[src/rtl/cpu_pkg.sv]
// Shared CPU definitions: opcode and func3 constants, LSU state encoding and
// the request record captured by the load/store unit.
package cpu_pkg;

  localparam logic [4:0] OpLoad  = 5'b00000;
  localparam logic [4:0] OpStore = 5'b01000;

  localparam logic [2:0] F3Byte  = 3'b000;
  localparam logic [2:0] F3Half  = 3'b001;
  localparam logic [2:0] F3Word  = 3'b010;
  localparam logic [2:0] F3ByteU = 3'b100;
  localparam logic [2:0] F3HalfU = 3'b101;

  typedef enum logic [1:0] {
    StIdle,
    StReq,
    StWait,
    StDone
  } lsu_state_t;

  typedef enum logic [1:0] {
    SzByte,
    SzHalf,
    SzWord
  } lsu_size_t;

  typedef struct packed {
    logic        is_load;
    logic [2:0]  func3;
    logic [31:0] addr;
    logic [31:0] wdata;
  } lsu_req_t;

  // Unlisted func3 encodings fall back to a full-word access.
  function automatic lsu_size_t f3_size(logic [2:0] f3);
    lsu_size_t sz;
    unique case (f3)
      F3Byte, F3ByteU: sz = SzByte;
      F3Half, F3HalfU: sz = SzHalf;
      F3Word:          sz = SzWord;
      default:         sz = SzWord;
    endcase
    return sz;
  endfunction

  function automatic logic is_misaligned(logic [2:0] f3, logic [1:0] addr_lo);
    logic mis;
    unique case (f3_size(f3))
      SzHalf:  mis = addr_lo[0];
      SzWord:  mis = (addr_lo != 2'b00);
      default: mis = 1'b0;
    endcase
    return mis;
  endfunction

endpackage

[src/rtl/mem_lsu_if.sv]
// Data-memory request/response bus between the LSU (master) and memory (slave).
interface mem_lsu_if;

  logic        dm_req;
  logic [3:0]  dm_we;
  logic [31:0] dm_addr;
  logic [31:0] dm_wdata;
  logic        dm_gnt;
  logic        dm_rvalid;
  logic [31:0] dm_rdata;

  modport master (
    output dm_req,
    output dm_we,
    output dm_addr,
    output dm_wdata,
    input  dm_gnt,
    input  dm_rvalid,
    input  dm_rdata
  );

  modport slave (
    input  dm_req,
    input  dm_we,
    input  dm_addr,
    input  dm_wdata,
    output dm_gnt,
    output dm_rvalid,
    output dm_rdata
  );

endinterface

[src/rtl/lsu_align.sv]
// Byte-lane logic: store strobes and lane-replicated write data, load lane
// extraction with sign/zero extension. Misaligned low address bits are ignored.
module lsu_align
  import cpu_pkg::*;
(
  input  logic [2:0]  func3,
  input  logic [1:0]  addr_lo,
  input  logic [31:0] st_data,
  input  logic [31:0] rdata,
  output logic [3:0]  be,
  output logic [31:0] wdata,
  output logic [31:0] ld_data
);

  lsu_size_t   size;
  logic        zext;
  logic [7:0]  byte_sel;
  logic [15:0] half_sel;

  assign size     = f3_size(func3);
  assign zext     = func3[2];
  assign byte_sel = rdata[{addr_lo, 3'b000} +: 8];
  assign half_sel = rdata[{addr_lo[1], 4'b0000} +: 16];

  always_comb begin
    be      = 4'b0000;
    wdata   = '0;
    ld_data = '0;
    unique case (size)
      SzByte: begin
        be      = 4'b0001 << addr_lo;
        wdata   = {4{st_data[7:0]}};
        ld_data = zext ? {24'h0, byte_sel} : {{24{byte_sel[7]}}, byte_sel};
      end
      SzHalf: begin
        be      = 4'b0011 << {addr_lo[1], 1'b0};
        wdata   = {2{st_data[15:0]}};
        ld_data = zext ? {16'h0, half_sel} : {{16{half_sel[15]}}, half_sel};
      end
      default: begin
        be      = 4'b1111;
        wdata   = st_data;
        ld_data = rdata;
      end
    endcase
  end

endmodule

[src/rtl/mem_lsu.sv]
// M-stage load/store unit: IDLE/REQ/WAIT/DONE handshake with data memory.
// Optional MISALIGN_CHECK_EN adds MEM_misalign and suppresses misaligned accesses.
module mem_lsu
  import cpu_pkg::*;
(
  input  logic        clk,
  input  logic        rst_n,
  input  logic        IF_DONE,
  input  logic [4:0]  MEM_op,
  input  logic [2:0]  MEM_func3,
  input  logic [31:0] MEM_aluOut,
  input  logic [31:0] MEM_rs2_data,
  output logic        MEM_DONE,
  output logic [31:0] MEM_ld_data,
`ifdef MISALIGN_CHECK_EN
  output logic        MEM_misalign,
`endif
  mem_lsu_if.master   dm
);

  lsu_state_t  state_q, state_d;
  lsu_req_t    live_req, req_q, cur_req;
  logic        mem_op;
  logic        live_misalign;
  logic        req_c;
  logic [31:0] ld_q, ld_d;
  logic [31:0] ld_ext;
  logic [3:0]  be;
  logic [31:0] wdata_lane;

  assign mem_op = (MEM_op == OpLoad) || (MEM_op == OpStore);

  always_comb begin
    live_req.is_load = (MEM_op == OpLoad);
    live_req.func3   = MEM_func3;
    live_req.addr    = MEM_aluOut;
    live_req.wdata   = MEM_rs2_data;
  end

  // Once issued, the request is replayed from req_q so dm_* cannot drift in REQ/WAIT.
  assign cur_req = (state_q == StIdle) ? live_req : req_q;

`ifdef MISALIGN_CHECK_EN
  logic misalign_q;

  assign live_misalign = mem_op && is_misaligned(MEM_func3, MEM_aluOut[1:0]);

  always_ff @(posedge clk or negedge rst_n) begin
    if (!rst_n) begin
      misalign_q <= 1'b0;
    end else if (state_q == StIdle) begin
      misalign_q <= live_misalign;
    end
  end

  assign MEM_misalign = misalign_q && (state_q == StDone);
`else
  assign live_misalign = 1'b0;
`endif

  lsu_align u_align (
    .func3   (cur_req.func3),
    .addr_lo (cur_req.addr[1:0]),
    .st_data (cur_req.wdata),
    .rdata   (dm.dm_rdata),
    .be      (be),
    .wdata   (wdata_lane),
    .ld_data (ld_ext)
  );

  always_ff @(posedge clk or negedge rst_n) begin
    if (!rst_n) begin
      state_q <= StIdle;
      ld_q    <= '0;
      req_q   <= '0;
    end else begin
      state_q <= state_d;
      ld_q    <= ld_d;
      if (state_q == StIdle) begin
        req_q <= live_req;
      end
    end
  end

  always_comb begin
    state_d  = state_q;
    ld_d     = ld_q;
    req_c    = 1'b0;
    MEM_DONE = 1'b0;
    unique case (state_q)
      StIdle, StReq: begin
        if ((state_q == StIdle) && !mem_op) begin
          MEM_DONE = 1'b1;
        end else if ((state_q == StIdle) && live_misalign) begin
          state_d = StDone;
          ld_d    = '0;
        end else begin
          req_c = 1'b1;
          if (!dm.dm_gnt) begin
            state_d = StReq;
          end else if (!cur_req.is_load) begin
            state_d = StDone;
          end else if (dm.dm_rvalid) begin
            state_d = StDone;
            ld_d    = ld_ext;
          end else begin
            state_d = StWait;
          end
        end
      end
      StWait: begin
        if (dm.dm_rvalid) begin
          state_d = StDone;
          ld_d    = ld_ext;
        end
      end
      StDone: begin
        MEM_DONE = 1'b1;
        if (IF_DONE) begin
          state_d = StIdle;
        end
      end
      default: state_d = StIdle;
    endcase
  end

  // The IDLE request is combinational on the op, so reset must mask it directly.
  assign dm.dm_req     = req_c & rst_n;
  assign dm.dm_we      = (req_c && !cur_req.is_load) ? be : 4'b0000;
  assign dm.dm_addr    = {cur_req.addr[31:2], 2'b00};
  assign dm.dm_wdata   = wdata_lane;
  assign MEM_ld_data   = ld_q;

endmodule

[src/flat_wrapper.sv]
// flat-port wrapper written by rule: the top's interface ports become plain ports
module mem_lsu_flat import cpu_pkg::*;
  (clk, rst_n, IF_DONE, MEM_op, MEM_func3, MEM_aluOut, MEM_rs2_data, MEM_DONE, MEM_ld_data, dm_dm_req, dm_dm_we, dm_dm_addr, dm_dm_wdata, dm_dm_gnt, dm_dm_rvalid, dm_dm_rdata);
  mem_lsu_if dm_i ();
  input  logic clk;
  input  logic rst_n;
  input  logic IF_DONE;
  input  logic [4:0] MEM_op;
  input  logic [2:0] MEM_func3;
  input  logic [31:0] MEM_aluOut;
  input  logic [31:0] MEM_rs2_data;
  output logic MEM_DONE;
  output logic [31:0] MEM_ld_data;
  output wire logic [$bits(dm_i.dm_req)-1:0] dm_dm_req;
  output wire logic [$bits(dm_i.dm_we)-1:0] dm_dm_we;
  output wire logic [$bits(dm_i.dm_addr)-1:0] dm_dm_addr;
  output wire logic [$bits(dm_i.dm_wdata)-1:0] dm_dm_wdata;
  input wire logic [$bits(dm_i.dm_gnt)-1:0] dm_dm_gnt;
  input wire logic [$bits(dm_i.dm_rvalid)-1:0] dm_dm_rvalid;
  input wire logic [$bits(dm_i.dm_rdata)-1:0] dm_dm_rdata;
  assign dm_dm_req = dm_i.dm_req;
  assign dm_dm_we = dm_i.dm_we;
  assign dm_dm_addr = dm_i.dm_addr;
  assign dm_dm_wdata = dm_i.dm_wdata;
  assign dm_i.dm_gnt = dm_dm_gnt;
  assign dm_i.dm_rvalid = dm_dm_rvalid;
  assign dm_i.dm_rdata = dm_dm_rdata;
  mem_lsu u_core (.clk(clk), .rst_n(rst_n), .IF_DONE(IF_DONE), .MEM_op(MEM_op), .MEM_func3(MEM_func3), .MEM_aluOut(MEM_aluOut), .MEM_rs2_data(MEM_rs2_data), .MEM_DONE(MEM_DONE), .MEM_ld_data(MEM_ld_data), .dm(dm_i));
endmodule
[config.mk]
export PLATFORM = asap7
export DESIGN_NAME = mem_lsu_flat
export DESIGN_NICKNAME = d
export VERILOG_FILES = /design/src/rtl/cpu_pkg.sv /design/src/rtl/mem_lsu_if.sv /design/src/rtl/lsu_align.sv /design/src/rtl/mem_lsu.sv /design/src/flat_wrapper.sv
export SDC_FILE = /design/constraint.sdc
export NUM_CORES = 1
export LEC_CHECK = 0
export BUFFER_PORTS_ARGS = -buffer_cell BUFx2_ASAP7_75t_R
export CAP_MARGIN = 20
export CORE_MARGIN = 1
export CORE_UTILIZATION = 45
export CORNER = BC
export DETAILED_ROUTE_END_ITERATION = 7
export GPL_ROUTABILITY_DRIVEN = 0
export GPL_TIMING_DRIVEN = 0
export PLACE_DENSITY = 0.72
export SLEW_MARGIN = 15
export SYNTH_ARGS = -nofsm -noshare
export SYNTH_HDL_FRONTEND = slang
export SYNTH_SLANG_ARGS = --single-unit
[constraint.sdc]
# times in ps, capacitances in fF
create_clock -name clk -period 370 [get_ports clk]
set_input_delay 37 -clock clk [delete_from_list [all_inputs] [get_ports clk]]
set_output_delay 37 -clock clk [all_outputs]
set_load 1 [all_outputs]
======== After elaboration in Yosys (flattened, before gate mapping) ========
Cells that the tools add are included.
operators by class
  divide/modulo/power cells ............... 0
  add/sub/neg operators ................... 0
  muxes and demuxes ....................... 24
  shift operators ......................... 4
  multipliers ............................. 0
  reductions and logical operators ........ 15
  equality and inequality tests ........... 13
  magnitude comparators ................... 0
  bitwise operators ....................... 1
operators by type and width
  operator                                                               number
  32-bit 2-to-1 mux                                                      6
  32-bit one-hot mux with 2 select lines                                 3
  68-bit 2-to-1 mux                                                      1
  32-bit by 6-bit variable part select with 16-bit output                1
  32-bit by 6-bit variable part select with 8-bit output                 1
  2-bit 2-to-1 mux                                                       5
  2-bit inequality test, second input constant                           4
  4-bit one-hot mux with 2 select lines                                  1
  3-bit equality test, second input constant                             2
  2-bit one-hot mux with 3 select lines                                  1
  2-bit OR reduction                                                     3
  5-bit by 4-bit equality test with 1-bit output, second input constant  1
  5-bit logical NOT                                                      1
  2-bit by 1-bit equality test with 1-bit output, second input constant  2
  2-bit equality test, second input constant                             2
  2-bit logical NOT                                                      2
  1-bit 2-to-1 mux                                                       4
  4-bit 2-to-1 mux                                                       1
  2-bit one-hot mux with 2 select lines                                  1
  4-bit AND reduction                                                    1
  1-bit by 2-bit left shift with 4-bit output, first input constant      1
  2-bit by 2-bit left shift with 4-bit output, first input constant      1
  3-bit by 1-bit equality test with 1-bit output, second input constant  1
  3-bit logical NOT                                                      1
  other kinds (8)                                                        10
word-level totals
  latch bits .............................. 0
  bits of input ports ..................... 109
  memory bits (writable) .................. 0
  memory bits (read-only) ................. 0
  memories ................................ 0
  bits in registers ....................... 102

======== Longest topological paths before layout ========
Gate-level depths: netlist (run 1).
  depth after elaboration ................. 12
  mapped depth ............................ 10
  depth with buffers taken out ............ 7

======== By module ========
From an unflattened synthesis (run 1), not the netlist that was laid out.
unflattened totals
  cell total of the unflattened synthesis .. 636
  area, all modules ....................... 86.780 um^2
by module, submodules not included
  module     instances  seq. area each (um^2)  area an instance (um^2)  cells each
  mem_lsu    1          38.666                 67.564                   433
  lsu_align  1          0.000                  19.216                   203

======== Least setup slack after synthesis (run 1) ========
OpenSTA, ideal clock, no wires.
  path kind ............................... reg2out
  from .................................... register u_core.state_q[1]
  to ...................................... output dm_dm_addr[10]
  setup slack ............................. 110.3 ps
  stages on the path, launching flop included .. 10
  buffers on the path ..................... 7
  arrival time ............................ 222.7 ps
  required time ........................... 333.0 ps
  path through ............................ DFFASRHQNx1 > BUFx6f > NAND2x2 > BUFx6f > BUFx3 > BUFx2 > BUFx3 > BUFx3 > OA21x2 > BUFx2
RTL lines
  element                 line                text
  start, declared         mem_lsu.sv:21       lsu_state_t state_q, state_d;
  start signal, assigned  mem_lsu.sv:73       state_q <= StIdle;
  start signal, assigned  mem_lsu.sv:77       state_q <= state_d;
  end, declared           flat_wrapper.sv:16  output wire logic [$bits(dm_i.dm_addr)-1:0] dm_dm_addr;

==> results.md, run 1 <==
* CP startpoint: u_core.state_q[1]$_DFFE_PN0P_
* CTS HTree Levels at 3
* PD cells at 28300 nW/µm²
* Synth Instances at 595
* Worst path max stage delay at 50 ps
* Avg WL per Cell at 1.94 µm
* Tightest Pin Transition at 72.6 ps
* Crit path capture: dm_dm_addr[6]
* Die ar. at 245 µm²
* Final hold slack at 1.87 ps
* Ys Warns at 1
* Routed vias at 6877
* Util after Layout at 0.617
* Final ANT Viol Nets at 0
* First-pass GRT wire length at 3270 µm
* Vias in the first global route at 6658
* CTS tree: done
* Post-route minimum period at 350 ps
* Total setup buffers inserted after CTS at 0
* Worst Setup End Kind: output port
* Routed vias/inst at 6.36
* Num CTS Buffers at 9
* Slowest CP cell: DFFASRHQNx1
* M4 WL at 230 µm
* Clock Sink Count at 102
* Status: completed
* Final hold viol count at 0
* CP cell instances: BUFx6f > NAND2x2 > BUFx6f > BUFx3 > BUFx2 > BUFx3 > BUFx3 > OA21x2 > BUFx2 > BUFx2
* Reg2reg end: u_core.req_q[38]$_DFF_PN0_
* Crit path launch type: flop
* WP data required at 333 ps
* Register area share after synthesis at 0.460
* Final Cycle Share at 0.946
* Most common cell after layout, fill and taps aside: BUFx2
* Relative slew margins at 0.773
* Nets at 1085
* Initial Util at 0.457
* Core Region at 184 µm²
* Drt drc at 0
* Highest-count cells in the layout ignoring fill and taps: BUFx2, DFFASRHQNx1, TIEHIx1, NAND2x1, OA21x2
* Hold Path Class: primary input to flop
* Peak supply drop at 6.18 mV
* Worst R2R Start: u_core.state_q[1]$_DFFE_PN0P_
* Critical path class: flop to output port
* Tot Pwr at 3.21 mW
* Total global-route track usage at 0.105
* Critical-path maximum fanout at 10
* Setup violations, final at 0
* #FFs+latches synth at 102
* Site Rows at 50
* Worst EP arrival at 313 ps
* Number of DRC markers in iteration 0 at 117
* Area Overhead vs Synth at 35.0%
* # diodes at 0
* Clock root buffer: BUFx4
* Clock Pin Slew Worst Setup and Hold Paths at 23 ps
* I/O pins at 211
* Post-Place Cells at 1007
* Post-detail-place hpwl at 1610 µm
* Pin count of the biggest net entering global routing at 44
* Clock Latency Late Sink at 51 ps
* Fin. max-slew vios at 0
* Final Skew at 4.57 ps
* # port buffers at 208
* DRT M2 WL at 744 µm
* Final Non-Filler Cells at 1081
* RSZ-0062 raised after global routing: no
* Reg-to-reg slack, setup at 118 ps
* Drt pass-1 iters at 3
* Setup TNS at 0 ps
* Final WL at 2090 µm
* Gr ovfl total at 0
* M3 WL post-DR at 988 µm
* Die height at 15.7 µm
* Mapped Area at 84.0 µm²
* Leak at 59.0 nW
* Fmax at 2.86 GHz
* Syn avg cell area at 0.141 µm²
* Share of cells above drive strength 1 at 0.524
* Max-cap viol count at 0
* Die Wd at 15.7 µm
* Worst reg2reg path depth at 8
* Yosys cell types at 35
* Clock tree buffer depth at 2
## cells by family after synthesis
group / after synthesis / share of synthesized area
simple gates: 161 / 0.173
compound gates: 185 / 0.251
buf+inv: 145 / 0.115
flops: 102 / 0.460
other cells: 2 / 0.00104
## registers in the layout, summed over array words and instances, names as in the netlist
register            cells
u_core.req_q           68
u_core.MEM_ld_data     32
u_core.state_q          2
## worst max-delay path, delay by kind of cell (launching register included)
kind | cells | cell delay [ps]
AOI/OAI and AO/OA | 1 | 20
buffers and inverters | 8 | 167
DFF | 1 | 50
and+or+nand+nor | 1 | 17
## cell type report
class | count | area, µm²
tap | 100 | 2.92
fill | 1035 | 70.3
buffer | 82 | 6.85
multi-input combinational | 346 | 35.6
clock inverter | 3 | 0.262
clock buffer | 13 | 1.69
timing repair buffer | 268 | 20.0
sequential | 102 | 38.7
tie | 104 | 4.55
inverter | 63 | 2.80
## how the worst min path moves through the flow
| stage | start | end | cells after the start |
|---|---|---|---|
| 6_report | IF_DONE | u_core.state_q[1]$_DFFE_PN0P_ | 3 |
| 3_5_place_dp | u_core.MEM_ld_data[14]$_DFFE_PN0P_ | u_core.MEM_ld_data[14]$_DFFE_PN0P_ | 1 |
| 2_1_floorplan | rst_n | u_core.MEM_ld_data[0]$_DFFE_PN0P_ | 0 |
| 5_1_grt | dm_dm_rdata[9] | u_core.MEM_ld_data[9]$_DFFE_PN0P_ | 3 |
| 3_3_place_gp | u_core.MEM_ld_data[15]$_DFFE_PN0P_ | u_core.MEM_ld_data[15]$_DFFE_PN0P_ | 1 |
| 4_1_cts | rst_n | u_core.req_q[6]$_DFF_PN0_ | 2 |
## cell usage after synthesis, drive strengths merged
library cell	instances	area share
DFFASRHQN	102	0.46
BUF	82	0.082
NAND2	79	0.083
OA21	72	0.087
INV	63	0.033
AO21	49	0.051
AND2	41	0.044
AOI22	24	0.042
OA211	17	0.024
AND3	15	0.016
OR3	9	0.0095
AO222	7	0.015
AOI221	7	0.017
NOR2	7	0.0073
OR2	4	0.0042
NOR3	3	0.0057
AO221	2	0.0035
OAI21	2	0.0028
OR4	2	0.0024
AND4	1	0.0012
AO31	1	0.0028
AO32	1	0.0014
AOI21	1	0.0014
OA222	1	0.0021
OA22	1	0.0017
TIEHI	1	0.00052
TIELO	1	0.00052
## timing repair
action                                  in CTS  in global routing
hold endpoints to repair                    79                  5
resized for setup                            0                  0
hold buffers                                57                  1
endpoints found under the setup margin       0                  0
## power by group
| group | internal [mW] | leakage, nW | switching [mW] |
|---|---|---|---|
| Clock | 0.122 | 1.61 | 0.145 |
| Sequential | 0.751 | 12.5 | 0.118 |
| Combinational | 1.12 | 44.9 | 0.949 |
| Total | 1.99 | 59.0 | 1.21 |
## metal layers
metal,track usage,part of all wire,up-vias
M1,-,-,2604
M2,0.222,0.36,3673
M3,0.209,0.47,461
M4,0.0422,0.11,139
M5,0.0425,0.062,0
M6,0,0,0
M7,0,0,-
## through the flow
stage	cell area (µm²)	setup slack, ps
after CTS	113	18.6
final	113	19.9
after global routing	113	5.97
after global placement	107	76.8
after detailed placement	107	76.6
after floorplan	88.5	110
No activity file was read; power rests on OpenSTA's default activity.
==> run 2, diff against run 1 <==
CELL_PAD_IN_SITES_DETAIL_PLACEMENT = 0   (was unset)
CELL_PAD_IN_SITES_GLOBAL_PLACEMENT = 1   (was unset)
CORE_UTILIZATION = 37   (was 45)
PLACE_DENSITY = unset   (was 0.72)
PLACE_DENSITY_LB_ADDON = 0.1   (was unset)
clock period = 296 ps   (was 370 ps; I/O delays follow)
==> run 2 against run 1 <==
Combinational power up 37%; critical path depth decreased by 1; sequential share of layout area decreased by 1.4 points; critical path type unchanged; first-iteration DRC count rose by 14%; critical endpoint is now dm_dm_wdata[26].
==> results.md, run 2 (synthesis gave the netlist of run 1 again) <==
* Status: completed
* Tot Pwr at 4.21 mW (+31%)
* Most frequent CP cell: BUFx3
* DRT M2 WL at 826 µm (+11%)
* Worst path max stage delay at 49 ps (about the same)
* Peak supply drop at 8.28 mV (+34%)
* Post-detail-place hpwl at 1710 µm (+6.6%)
* Final WL at 2260 µm (+7.9%)
* Sw frac at 0.373 (-0.00538)
* Crit-path leading delay family: compound AO/OA/AOI/OAI gates
* Routed vias at 7118 (+3.5%)
* Final ANT Viol Nets at 0 (unchanged)
* Comb power frac at 0.673 (+0.027)
* Power Internal at 2.64 mW (+32%)
* Setup violations, final at 0 (unchanged)
* Highest-count cells in the layout ignoring fill and taps: BUFx2, DFFASRHQNx1, TIEHIx1, NAND2x1, OA21x2
* Hold Path Class: primary input to flop
* Worst Setup End Kind: output port
* Crit path capture: dm_dm_wdata[26]
* Core Region at 223 µm² (+21%)
* Vias in the first global route at 6955 (+4.5%)
* Avg WL per Cell at 2.01 µm (+3.6%)
* Crit path launch type: flop
* WP data required at 266 ps (-67 ps)
* CP startpoint: u_core.state_q[1]$_DFFE_PN0P_
* Clock Latency Late Sink at 51 ps (about the same)
* Num CTS Buffers at 9 (unchanged)
* Worst R2R Start: u_core.state_q[1]$_DFFE_PN0P_
* Routed vias/inst at 6.32 (-0.63%)
* Fin. max-slew vios at 0 (unchanged)
* CP cell instances: BUFx3 > AND2x4 > AND2x2 > AO21x2 > BUFx3 > OR2x2 > OA211x2 > AO21x1 > BUFx3
* Buf/Inv on CP at 3 (-5)
* Post-route minimum period at 290 ps
* Footprint of the multi-input gates at 35.9 µm² (+0.82%)
* Slowest CP cell: DFFASRHQNx1
* Max reg flops at 68 (unchanged)
* Leak at 64.2 nW (+8.8%)
* Final hold viol count at 0 (unchanged)
* Clk pwr share at 0.068 (-0.015)
* Pin count of the biggest net entering global routing at 49 (+11%)
* CTS HTree Levels at 3 (unchanged)
* P_sw at 1.57 mW (+29%)
* Post-Place Cells at 1017 (+0.99%)
* Die height at 17.1 µm (+9.0%)
* Final WS setup at 5.63 ps (-14.2 ps)
* Area Overhead vs Synth at 40.9%
* Worst EP arrival at 261 ps (-52 ps)
* FF+latch area at 38.7 µm² (unchanged)
* Critical path class: flop to output port
* # diodes at 0 (unchanged)
* Die Wd at 17.1 µm (+9.0%)
* Site Rows at 55 (+10%)
* Most flop-heavy register: u_core.req_q
* Max-cap viol count at 0 (unchanged)
* Post-place setup slack at 11.0 ps (-65.6 ps)
* Post-route cell area at 118 µm² (+4.4%)
* First-pass GRT wire length at 3420 µm (+4.6%)
* Tightest Pin Transition at 89.0 ps (+16.4 ps)
* Most common cell after layout, fill and taps aside: BUFx2
* Share of cells above drive strength 1 at 0.549 (+0.0253)
* Final Non-Filler Cells at 1126 (+4.2%)
* RSZ-0062 raised after global routing: yes
* I/O pins at 211 (unchanged)
* Drt drc at 0 (unchanged)
* Die ar. at 291 µm² (+19%)
* Drt pass-1 iters at 3 (unchanged)
* Final Skew at 4.95 ps (+0.382 ps)
* CTS tree: done
* Placed cell areas at 108 µm² (+0.27%)
* Gr ovfl total at 0 (unchanged)
* Worst reg2reg path depth at 10 (+2)
* Clock Sink Count at 102 (unchanged)
* # port buffers at 208 (unchanged)
* Clock root buffer: BUFx4
* M3 WL post-DR at 1070 µm (+8.6%)
* Clock tree buffer depth at 2 (unchanged)
* Critical path depth at 9 (-1)
* Reg-to-reg slack, setup at 41 ps (-77 ps)
* Total global-route track usage at 0.0929 (-0.0120)
* M4 WL at 232 µm (+0.87%)
* Reg2reg end: u_core.MEM_ld_data[16]$_DFFE_PN0P_
* Final Cycle Share at 0.981
* Fmax at 3.44 GHz
* Nets at 1121 (+3.3%)
* Util after Layout at 0.531 (-0.0863)
* Filler Cell Count at 1219 (+18%)
* Initial Util at 0.377 (-0.0805)
* PD cells at 35500 nW/µm² (+26%)
* Number of DRC markers in iteration 0 at 133 (+14%)
* Clock Pin Slew Worst Setup and Hold Paths at 24 ps (about the same)
* Critical-path maximum fanout at 6 (-4)
* Relative slew margins at 0.722 (-0.0511)
* Reg power frac at 0.259 (-0.012)
[run 2: how the worst min path moves through the flow]
stage | end | startpoint | depth (start not counted)
detailed placement | u_core.req_q[62]$_DFF_PN0_ | rst_n | 1
floorplan | u_core.MEM_ld_data[0]$_DFFE_PN0P_ | rst_n | 0
CTS | u_core.req_q[45]$_DFF_PN0_ | MEM_aluOut[13] | 3
finish | u_core.req_q[17]$_DFF_PN0_ | MEM_rs2_data[17] | 3
global placement | u_core.MEM_ld_data[19]$_DFFE_PN0P_ | u_core.MEM_ld_data[19]$_DFFE_PN0P_ | 1
global route | u_core.req_q[31]$_DFF_PN0_ | MEM_rs2_data[31] | 3
[run 2: what timing repair did]
item	in CTS	in global routing
setup endpoints to repair	59	50
hold buffers	74	2
endpoints found under the hold margin	84	2
gates cloned	0	3
pin swaps	2	5
gates resized for setup	20	39
setup buffers	8	8
[run 2: power groups by stage]
stage               combinational [mW]  sequential, mW  clock (mW)
finish                            2.83            1.09       0.286
global route                      2.96            1.10       0.305
CTS                               2.70            1.09       0.290
detailed placement                2.59            1.11           0
global placement                  2.57            1.11           0
floorplan                         1.91            1.09           0
[run 2: cell type report]
type,count,area share
tap,110,0.0271
timing repair buffer,305,0.196
clock inverter,3,0.00197
multi-input combinational,346,0.303
tie,104,0.0384
sequential,102,0.327
buffer,81,0.0718
clock buffer,12,0.0110
inverter,63,0.0240
[run 2: tightest hold or removal path, cell delays in order]
cell	delay, ps
BUFx2	10
BUFx2	12
OA21x2	17
[run 2: metrics by stage]
step,hold WS (ps),TNS (ps)
after CTS,1.46,-100
final,3.65,0
after detailed placement,34.3,0
after global routing,0.375,-13.7
after global placement,38.4,0
after floorplan,12.7,0
[run 2: per-layer routing]
metal / track usage / vias up / share of wire
M1: - / 2675 / -
M2: 0.206 / 3852 / 0.37
M3: 0.184 / 454 / 0.48
M4: 0.0332 / 137 / 0.10
M5: 0.0334 / 0 / 0.055
M6: 0 / 0 / 0
M7: 0 / - / 0
